==> src/rtl/uart_tx_fifo.sv <==
// Console transmit buffer: bus-written bytes are queued and drained to the
// uarttx serializer over its charin/txen/busy handshake; the CPU never stalls.
module uart_tx_fifo #(
  parameter int DEPTH  = 16,
  parameter int BUSYTO = 4
) (
  input  logic       clk,
  input  logic       rst,
  input  logic       wen,
  input  logic [1:0] waddr,
  input  logic [7:0] wdata,
  input  logic       ren,
  input  logic [1:0] raddr,
  output logic [7:0] rdata,
  output logic [7:0] charout,
  output logic       txen,
  input  logic       uartbusy,
  output logic       empty,
  output logic       full
);

  localparam int PW = (DEPTH > 1) ? $clog2(DEPTH) : 1;
  localparam int TW = (BUSYTO > 1) ? $clog2(BUSYTO) : 1;
  localparam logic [4:0]    DEPTH_C = 5'(DEPTH);
  localparam logic [TW-1:0] TO_LAST = TW'(BUSYTO - 1);

  typedef enum logic [1:0] {IDLE, SEND, RISE, FALL} state_t;

  state_t        state;
  logic [7:0]    mem [DEPTH];
  logic [PW-1:0] wptr, rptr;
  logic [4:0]    count, count_nxt;
  logic          overflow;
  logic [TW-1:0] tcnt;

  logic push_req, push, pop, flush, oclr;

  // full is the registered flag, so a push on a full FIFO is dropped even if
  // the drain pops in the same cycle.
  always_comb begin
    push_req = wen && (waddr == 2'd0);
    push     = push_req && !full;
    flush    = wen && (waddr == 2'd1) && wdata[0];
    oclr     = wen && (waddr == 2'd1) && wdata[1];
    pop      = (state == IDLE) && !empty && !uartbusy;
    count_nxt = count;
    if (flush)
      count_nxt = 5'd0;
    else if (push && !pop)
      count_nxt = count + 5'd1;
    else if (!push && pop)
      count_nxt = count - 5'd1;
  end

  always_ff @(posedge clk) begin
    if (push) mem[wptr] <= wdata;
  end

  always_ff @(posedge clk) begin
    if (rst) begin
      wptr     <= '0;
      rptr     <= '0;
      count    <= 5'd0;
      empty    <= 1'b1;
      full     <= 1'b0;
      overflow <= 1'b0;
      rdata    <= 8'h00;
    end else begin
      if (flush) begin
        wptr <= '0;
        rptr <= '0;
      end else begin
        if (push) wptr <= wptr + 1'b1;
        if (pop)  rptr <= rptr + 1'b1;
      end
      count <= count_nxt;
      empty <= (count_nxt == 5'd0);
      full  <= (count_nxt == DEPTH_C);
      // Set beats clear when both land in the same cycle.
      if (push_req && full)
        overflow <= 1'b1;
      else if (oclr)
        overflow <= 1'b0;
      if (ren)
        rdata <= (raddr == 2'd0) ? {count, overflow, full, empty} : 8'h00;
    end
  end

  // Drain FSM. A missing busy response past BUSYTO cycles still consumes the
  // character; there is no retry.
  always_ff @(posedge clk) begin
    if (rst) begin
      state   <= IDLE;
      charout <= 8'h00;
      txen    <= 1'b0;
      tcnt    <= '0;
    end else begin
      txen <= 1'b0;
      case (state)
        IDLE: if (pop) begin
          charout <= mem[rptr];
          txen    <= 1'b1;
          state   <= SEND;
        end
        SEND: begin
          tcnt  <= '0;
          state <= RISE;
        end
        RISE: begin
          if (uartbusy)
            state <= FALL;
          else if (tcnt == TO_LAST)
            state <= IDLE;
          else
            tcnt <= tcnt + 1'b1;
        end
        FALL: if (!uartbusy) state <= IDLE;
        default: state <= IDLE;
      endcase
    end
  end

  a_count_range: assert property (@(posedge clk) disable iff (rst) count <= DEPTH_C);
  a_txen_send:   assert property (@(posedge clk) disable iff (rst) txen == (state == SEND));

endmodule

==> config.mk <==
export PLATFORM = ihp-sg13g2
export DESIGN_NAME = uart_tx_fifo
export DESIGN_NICKNAME = d
export VERILOG_FILES = /design/src/rtl/uart_tx_fifo.sv
export SDC_FILE = /design/constraint.sdc
export NUM_CORES = 1
export LEC_CHECK = 0
export BUFFER_PORTS_ARGS = -buffer_cell sg13g2_buf_2
export CELL_PAD_IN_SITES_DETAIL_PLACEMENT = 0
export CELL_PAD_IN_SITES_GLOBAL_PLACEMENT = 2
export CORE_MARGIN = 35
export CORE_UTILIZATION = 48
export CTS_CLUSTER_DIAMETER = 40
export DETAILED_ROUTE_END_ITERATION = 7
export PLACE_DENSITY_LB_ADDON = 0.1
export SLEW_MARGIN = 40
export SYNTH_ARGS = -nofsm -noshare
export SYNTH_HDL_FRONTEND = slang
export SYNTH_SLANG_ARGS = --single-unit
==> constraint.sdc <==
create_clock -name clk -period 2.75 [get_ports clk]
set_input_delay 0.1375 -clock clk [delete_from_list [all_inputs] [get_ports clk]]
set_output_delay 0.1375 -clock clk [all_outputs]
set_load 0.1 [all_outputs]
==> results of run 1 <==
layout by cell type (no fill, tap or decap), drive strengths merged, types with 11 or more instances in the layout:
| master | Yosys | layout |
|---|---|---|
| dfrbpq | 165 | 165 |
| tiehi | 1 | 165 |
| buf | 59 | 130 |
| mux2 | 129 | 129 |
| mux4 | 40 | 40 |
| nand2 | 27 | 27 |
| a21oi | 27 | 27 |
| nor2 | 22 | 22 |
| nand3 | 14 | 14 |
| dlygate4sd3 | 0 | 12 |
| nand2b | 11 | 11 |
cell families after synthesis:
kind of cell           synth area share
flip-flops                        0.575
AO/OA/AOI/OAI                    0.0236
AND/OR/NAND/NOR                  0.0712
buffers and inverters            0.0426
XOR/XNOR                         0.0114
other                          0.000516
multiplexers                      0.276
worst paths after layout:
path / from / cells after the start / endpoint / slack (ns)
worst max-delay path: waddr[0] / 7 / mem[12][7] / 1.05
worst max register to register: full / 5 / mem[12][7] / 1.05
worst min register to register: charout[6] / 2 / charout[6] / 0.29
worst min-delay path: raddr[1] / 4 / rdata[6] / 0.08
routing by layer:
metal	GRT usage	vias up	wire, um
Metal1	-	2496	-
Metal2	0.126	2038	12000
Metal3	0.0950	25	11100
Metal4	0.000957	2	191
Metal5	0	-	19
metrics by stage:
stage,instance area (um2),power [mW],util
CTS,17100,6.76,0.600
finish,17100,6.72,0.600
floorplan,15300,4.09,-
detailed placement,15300,4.24,0.539
global placement,15300,4.23,0.539
global route,17100,6.92,0.600
worst max-delay path: stages:
cell	delay (ns)
dlygate4sd3_1	0.37
buf_2	0.09
or2_2	0.17
nor2_2	0.15
nand3_1	0.22
nor2_1	0.54
mux2_1	0.27
area by class of cell:
type / count / area, um2 / share of cell area
sequential: 165 / 8080 / 0.474
multi-input combinational: 323 / 5370 / 0.315
clock buffer: 49 / 1500 / 0.0882
tie: 165 / 1200 / 0.0702
timing repair buffer: 93 / 847 / 0.0497
clock inverter: 5 / 27.2 / 0.00160
inverter: 4 / 21.8 / 0.00128
power by group through the flow:
stage	clock (mW)	sequential, mW	combinational (mW)
5_1_grt	2.64	3.51	0.773
2_1_floorplan	0	3.59	0.500
6_report	2.50	3.50	0.715
4_1_cts	2.53	3.50	0.726
3_3_place_gp	0	3.52	0.710
3_5_place_dp	0	3.53	0.713
sequential cells by signal, summed over array words and instances, names as in the netlist:
signal / count
mem: 128
charout: 8
rdata: 8
count: 5
rptr: 4
wptr: 4
state: 2
tcnt: 2
empty: 1
full: 1
overflow: 1
txen: 1
timing repair:
action,CTS,global route
resized for setup,0,0
hold buffers,12,0
hold endpoints to repair,23,0
==> run metrics, run 1 <==
first-pass GRT wire length=36700 um; power share of the clock group=0.373; area of the core=28400 um2; ANT cells=0; Post-DP HPWL=17500 um; Final Skew=0.00652 ns; layout cell share with drive strength beyond 1=0.124; Site Rows=44; clock slew at reported path FFs=0.03 ns; Startpoint Class=primary input; synth top area cells=dfrbpq_1 (57%), mux2_1 (16%), mux4_1 (11%), buf_1 (1.9%), a21oi_1 (1.7%); CTS Root Cell=buf_8; max-fanout violation count=1; worst-skew pair later-pin latency=0.37 ns; initial antenna violation count=0; GRT overflow=0; Pint=5.53 mW; Slew headroom=0.740; DRC=0; Post-Route Setup TNS=0 ns; CP endpoint kind=register; Seq/Total Area, Yosys=0.575; filler cell count=1392; Port Buffer Count=35; initial core utilization=0.495; largest area contributor in the netlist=dfrbpq_1; post-route ant nets=0; Die Y=241 um; pwr dens=394 nW/um2; max-slew violations=0; Die X=241 um; DR vias=4561; CTS tree=done; Reg power frac=0.521; DR pass1 iterations=4; Post-CTS Setup Bufs=0; synthesized area=14100 um2; hold slack=0.0833 ns; peak supply drop=3420 uV; worst hold path type=primary input to register; switching pwr=1.18 mW; syn_area_per_cell=25.5 um2; GPL Wtd Cong=0.487; tap cells=0; via/cell ratio=5.67; P_leak=819 nW; failing checks=max-fanout violations; share of the synthesized area in the top cell type=0.575; Cells after DPL=738; crit path max fanout=8; sw frac=0.176; DR WL/cell=29.0 um; most common cell in the netlist=dfrbpq_1; Layout area overhead=21.3%; CP arrival=1.95 ns; worst slew pin tran=0.652 ns; Yosys warnings=1; crit path kind=primary input to register; H-tree levels=5; worst slack, placed=1.08 ns; Finished Layout Cells=804; post-route setup slack=1.05 ns; RSZ-0062 raised after global routing=false; #FFs+latches synth=165; ys flop type=dfrbpq_1; Top Ports=36; vias in the first global route=5232; die area=58200 um2; CP Data Required Time=3.00 ns; min cycle time layout=1.70 ns; Final Hold Fails=0; GR Util All Layers=0.0547; max_cap viols=0; Post-synth top cells=dfrbpq_1 (165), mux2_1 (121), mux4_1 (40); final WL=23300 um; Final Setup Violations=0; fin nets=818; logic gate share of total power=0.106; synthesized instance count=552; 1st-iter DRT viols=130; pin count of the biggest net entering global routing=17; CTS buffer count=49; clock sink total=165; Final period util=0.617; Clock Path Buffers=3; distinct cell type count after synthesis=36; outcome=finished with violations; Fmax achieved=589 MHz
Power figures use the tool's default switching activity.
==> run 2, diff against run 1 <==
Settings changed: CORE_UTILIZATION 48 to 46.
Clock period 2.75 ns to 1.61 ns, I/O delays scaled along.
==> run metrics, run 2 (synthesis results as in run 1) <==
initial core utilization=0.473 (-0.0216); P_leak=889 nW (+8.6%); Die Y=245 um (+1.5%); Final Hold Fails=0 (unchanged); Largest regs=mem x128, charout x8, rdata x8; Final period util=0.880; CP arrival=1.67 ns (-0.28 ns); Post-Route Setup TNS=0 ns (unchanged); initial antenna violation count=0 (unchanged); worst hold path type=primary input to register; most flop-heavy register=mem; Crit path max-delay family=simple AND/OR/NAND/NOR gates; final WL=25100 um (+7.6%); CTS tree=done; crit path kind=register to register; Post-DP HPWL=18600 um (+6.1%); Critical path buffers and inverters=1 (-1); cells along the critical path=or2_2 -> nor3_2 -> nand2_1 -> nor3_1 -> buf_1 -> mux2_1; Layout Utilization=0.580 (-0.0197); Startpoint Class=register; Worst path slowest cell=buf_1; failing checks=max-fanout violations; worst-skew pair later-pin latency=0.37 ns (about the same); die area=59900 um2 (+3.1%); max-fanout violation count=1 (unchanged); CTS buffer count=49 (unchanged); Largest stage delay, worst path=0.22 ns (-0.32 ns); Sequential Area=8080 um2 (unchanged); vias in the first global route=5289 (+1.1%); H-tree levels=5 (unchanged); Site Rows=45 (+2.3%); tap cells=0 (unchanged); max-slew violations=0 (unchanged); peak supply drop=14400 uV (+320%); fin nets=834 (+2.0%); Fmax achieved=706 MHz; CP endpoint kind=register; CP Data Required Time=1.86 ns (-1.14 ns); most frequent cells in the layout=dfrbpq_1 (165), tiehi (165), mux2_1 (121); area of the core=29700 um2 (+4.6%); ANT cells=0 (unchanged); filler cell count=1501 (+7.8%); 1st-iter DRT viols=154 (+18%); pwr dens=666 nW/um2 (+69%); DRC=0 (unchanged); min cycle time layout=1.42 ns; Clock Path Buffers=3 (unchanged); Final Skew=0.00569 ns (-0.000830 ns); Final Setup Violations=0 (unchanged); post-route setup slack=0.193 ns (-0.859 ns); Die X=245 um (+1.5%); clock slew at reported path FFs=0.03 ns (about the same); CTS Root Cell=buf_8; worst slew pin tran=0.409 ns (-0.243 ns); DR WL/cell=30.6 um (+5.5%); GR Util All Layers=0.0562 (+0.00152); crit path max fanout=5 (-3); worst slack, placed=0.180 ns (-0.905 ns); Top Ports=36 (unchanged); Slew headroom=0.837 (+0.0969); via/cell ratio=5.75 (+1.4%); outcome=finished with violations; DR vias=4717 (+3.4%); first-pass GRT wire length=38500 um (+5.0%); pin count of the biggest net entering global routing=17 (unchanged); post-route ant nets=0 (unchanged); Largest register FFs=128 (unchanged); layout cell share with drive strength beyond 1=0.141 (+0.0171); Layout area overhead=22.7%; Port Buffer Count=35 (unchanged); GPL Wtd Cong=0.501 (+2.9%); DR pass1 iterations=4 (unchanged); area of the multi-input gates=5370 um2 (unchanged); Post-CTS Setup Bufs=0 (unchanged); RSZ-0062 raised after global routing=false; max_cap viols=0 (unchanged); GRT overflow=0 (unchanged); clock sink total=165 (unchanged)
-- run 2: through the flow --
stage	total power [mW]	hold WS (ns)	area [um2]	instances
after floorplan	6.99	0.195	15300	716
after global placement	7.22	0.270	15500	755
after detailed placement	7.24	0.280	15500	755
after CTS	11.5	0.0131	17200	820
after global routing	11.8	0.0220	17200	820
final	11.5	0.0346	17200	820
-- run 2: area by class of cell --
cell class	instances	share of cell area
inverters	4	0.00126
repair buffers	109	0.0604
tie cells	165	0.0694
flip-flops and latches	165	0.469
clock buffers	49	0.0872
multi-input cells	323	0.311
clock inverters	5	0.00158
-- run 2: routing by layer --
metal / vias to the layer above / share of wire / routed length [um] / GRT usage
Metal5: - / 0.0025 / 63 / 0
Metal4: 2 / 0.013 / 334 / 0.000845
Metal3: 28 / 0.49 / 12200 / 0.0993
Metal2: 2162 / 0.50 / 12500 / 0.127
Metal1: 2525 / - / - / -
-- run 2: path summary, 6_finish.rpt --
kind         cells past startpoint        from         end  slack [ns]
max reg2reg                      6        full  mem[11][4]        0.19
min                              4    raddr[1]    rdata[1]        0.03
min reg2reg                      2  charout[5]  charout[5]        0.30
max                              6        full  mem[11][4]        0.19
-- run 2: worst register-to-register path, stage by stage (launching register included) --
cell      delay [ns]
dfrbpq_1        0.21
or2_2           0.19
nor3_2          0.16
nand2_1         0.14
nor3_1          0.18
buf_1           0.22
mux2_1          0.20
-- run 2: repair_timing --
item                                    in CTS  in global routing
resized for setup                            0                  0
hold buffers                                11                  0
endpoints found under the hold margin       28                  0
endpoints found under the setup margin       0                  0
-- run 2: power by group --
| part | internal (mW) | switching [mW] |
|---|---|---|
| Combinational | 0.644 | 0.586 |
| Clock | 2.95 | 1.34 |
| Sequential | 5.86 | 0.111 |
==> run 3, diff against run 2 <==
Settings changed: CORE_MARGIN 35 to 30.
==> run metrics, run 3 (synthesis results as in run 1) <==
initial antenna violation count=0 (unchanged); Die X=235 um (-4.1%); most frequent cells in the layout=dfrbpq_1 (165), tiehi (165), mux2_1 (121); crit path max fanout=5 (unchanged); hold buffer count at cts=13 (+2); via/cell ratio=5.69 (-1.2%); clock slew at reported path FFs=0.03 ns (about the same); max-slew violations=0 (unchanged); Largest regs=mem x128, charout x8, rdata x8; DR vias=4725 (+0.17%); Post-Route Setup TNS=0 ns (unchanged); initial core utilization=0.464 (-0.00901); peak supply drop=5460 uV (-62%); logic gate share of total power=0.109 (+0.002); cells along the critical path=or2_2 -> nor2_2 -> nand3_1 -> nor2_1 -> buf_1 -> mux2_1; max-fanout violation count=1 (unchanged); fin nets=845 (+1.3%); H-tree levels=5 (unchanged); CTS buffer count=49 (unchanged); GPL Wtd Cong=0.496 (-1.2%); Finished Layout Cells=831 (+1.3%); CP arrival=1.65 ns (-0.02 ns); DRC=0 (unchanged); Cells after DPL=764 (+1.2%); Final Hold Fails=0 (unchanged); switching pwr=2.05 mW (+0.62%); Power Total=11.5 mW (+0.14%); Reg power frac=0.518 (-0.002); CP endpoint kind=register; filler cell count=1532 (+2.1%); CTS Root Cell=buf_8; GR Util All Layers=0.0610 (+0.00480); Port Buffer Count=35 (unchanged); most flop-heavy register=mem; min cycle time layout=1.40 ns (-0.0139 ns); Critical path buffers and inverters=1 (unchanged); CP Data Required Time=1.86 ns (about the same); DR WL/cell=29.7 um (-3.1%); Post-CTS Setup Bufs=0 (unchanged); worst slew pin tran=0.370 ns (-0.0390 ns); pwr dens=666 nW/um2 (about the same); Post-DP HPWL=18100 um (-2.4%); final WL=24600 um (-1.8%); power share of the clock group=0.373 (about the same); Clock Path Buffers=3 (unchanged); DR pass1 iterations=4 (unchanged); layout cell share with drive strength beyond 1=0.140 (-0.00187); # resized after CTS=0 (unchanged); Largest register FFs=128 (unchanged); Die Y=235 um (-4.1%); RSZ-0062 raised after global routing=false; Startpoint Class=register; tap cells=0 (unchanged); crit path kind=register to register; Fmax achieved=713 MHz (+0.99%); area of the core=30300 um2 (+1.9%); max_cap viols=0 (unchanged); Site Rows=46 (+2.2%); outcome=finished with violations; Final Setup Violations=0 (unchanged); sw frac=0.178 (+0.000842); clock sink total=165 (unchanged); Final Skew=0.00738 ns (+0.00169 ns); worst-skew pair later-pin latency=0.37 ns (about the same); failing checks=max-fanout violations; Largest stage delay, worst path=0.24 ns (+0.02 ns); 1st-iter DRT viols=179 (+16%); vias in the first global route=5289 (unchanged); Slew headroom=0.852 (+0.0155); worst hold path type=primary input to register; GRT overflow=0 (unchanged); Top Ports=36 (unchanged); P_leak=926 nW (+4.2%); Pint=9.46 mW (about the same); die area=55100 um2 (-8.0%); Crit path max-delay family=simple AND/OR/NAND/NOR gates; Layout area overhead=22.9%; first-pass GRT wire length=37900 um (-1.8%); Final period util=0.871 (-0.00863); Worst path slowest cell=buf_1; CTS tree=done; pin count of the biggest net entering global routing=17 (unchanged); post-route ant nets=0 (unchanged); ANT cells=0 (unchanged)
==> run 3: cell count changes in the layout (fill, tap and decap cells not counted), sizes merged <==
cell	delta
buf	+9
dlygate4sd3	+2
==> run 3: final cells by class <==
type | count | area [um2] | share of cell area
sequential | 165 | 8080 | 0.468
multi-input combinational | 323 | 5370 | 0.311
clock buffer | 49 | 1500 | 0.0870
tie | 165 | 1200 | 0.0693
timing repair buffer | 120 | 1080 | 0.0626
clock inverter | 5 | 27.2 | 0.00157
inverter | 4 | 21.8 | 0.00126
==> run 3: path summary, 6_finish.rpt <==
check,to,slack [ns],cells past startpoint,start
max,mem[12][2],0.21,6,full
min,rdata[3],0.04,4,raddr[1]
max reg2reg,mem[12][2],0.21,6,full
min reg2reg,charout[5],0.30,2,charout[5]
==> run 3: worst reg2reg max path, stage by stage (launching register included) <==
cell and delay (ns):
dfrbpq_1 0.20, or2_2 0.19, nor2_2 0.09, nand3_1 0.21
nor2_1 0.15, buf_1 0.24, mux2_1 0.21
==> run 3: per-stage QoR <==
step	utilization	hold slack [ns]	worst slack [ns]	area [um2]
after global placement	0.513	0.263	0.257	15500
after CTS	0.571	0.0133	0.204	17300
after floorplan	-	0.195	0.107	15300
after detailed placement	0.513	0.275	0.226	15500
final	0.571	0.0399	0.207	17300
after global routing	0.571	0.0421	0.124	17300
==> run 3: metal layers <==
metal | track usage | wire [um] | up-vias | share of wire
Metal3 | 0.101 | 11300 | 33 | 0.46
Metal1 | - | - | 2543 | -
Metal4 | 0 | 131 | 0 | 0.0053
Metal2 | 0.148 | 13200 | 2149 | 0.54
Metal5 | 0 | 0 | - | 0
==> run 3: power by group through the flow <==
stage,Sequential [mW],Clock (mW),Combinational (mW)
after global placement,6.00,0,1.23
after detailed placement,6.01,0,1.24
after floorplan,6.13,0,0.854
after CTS,5.96,4.35,1.26
final,5.96,4.30,1.25
after global routing,5.97,4.56,1.34
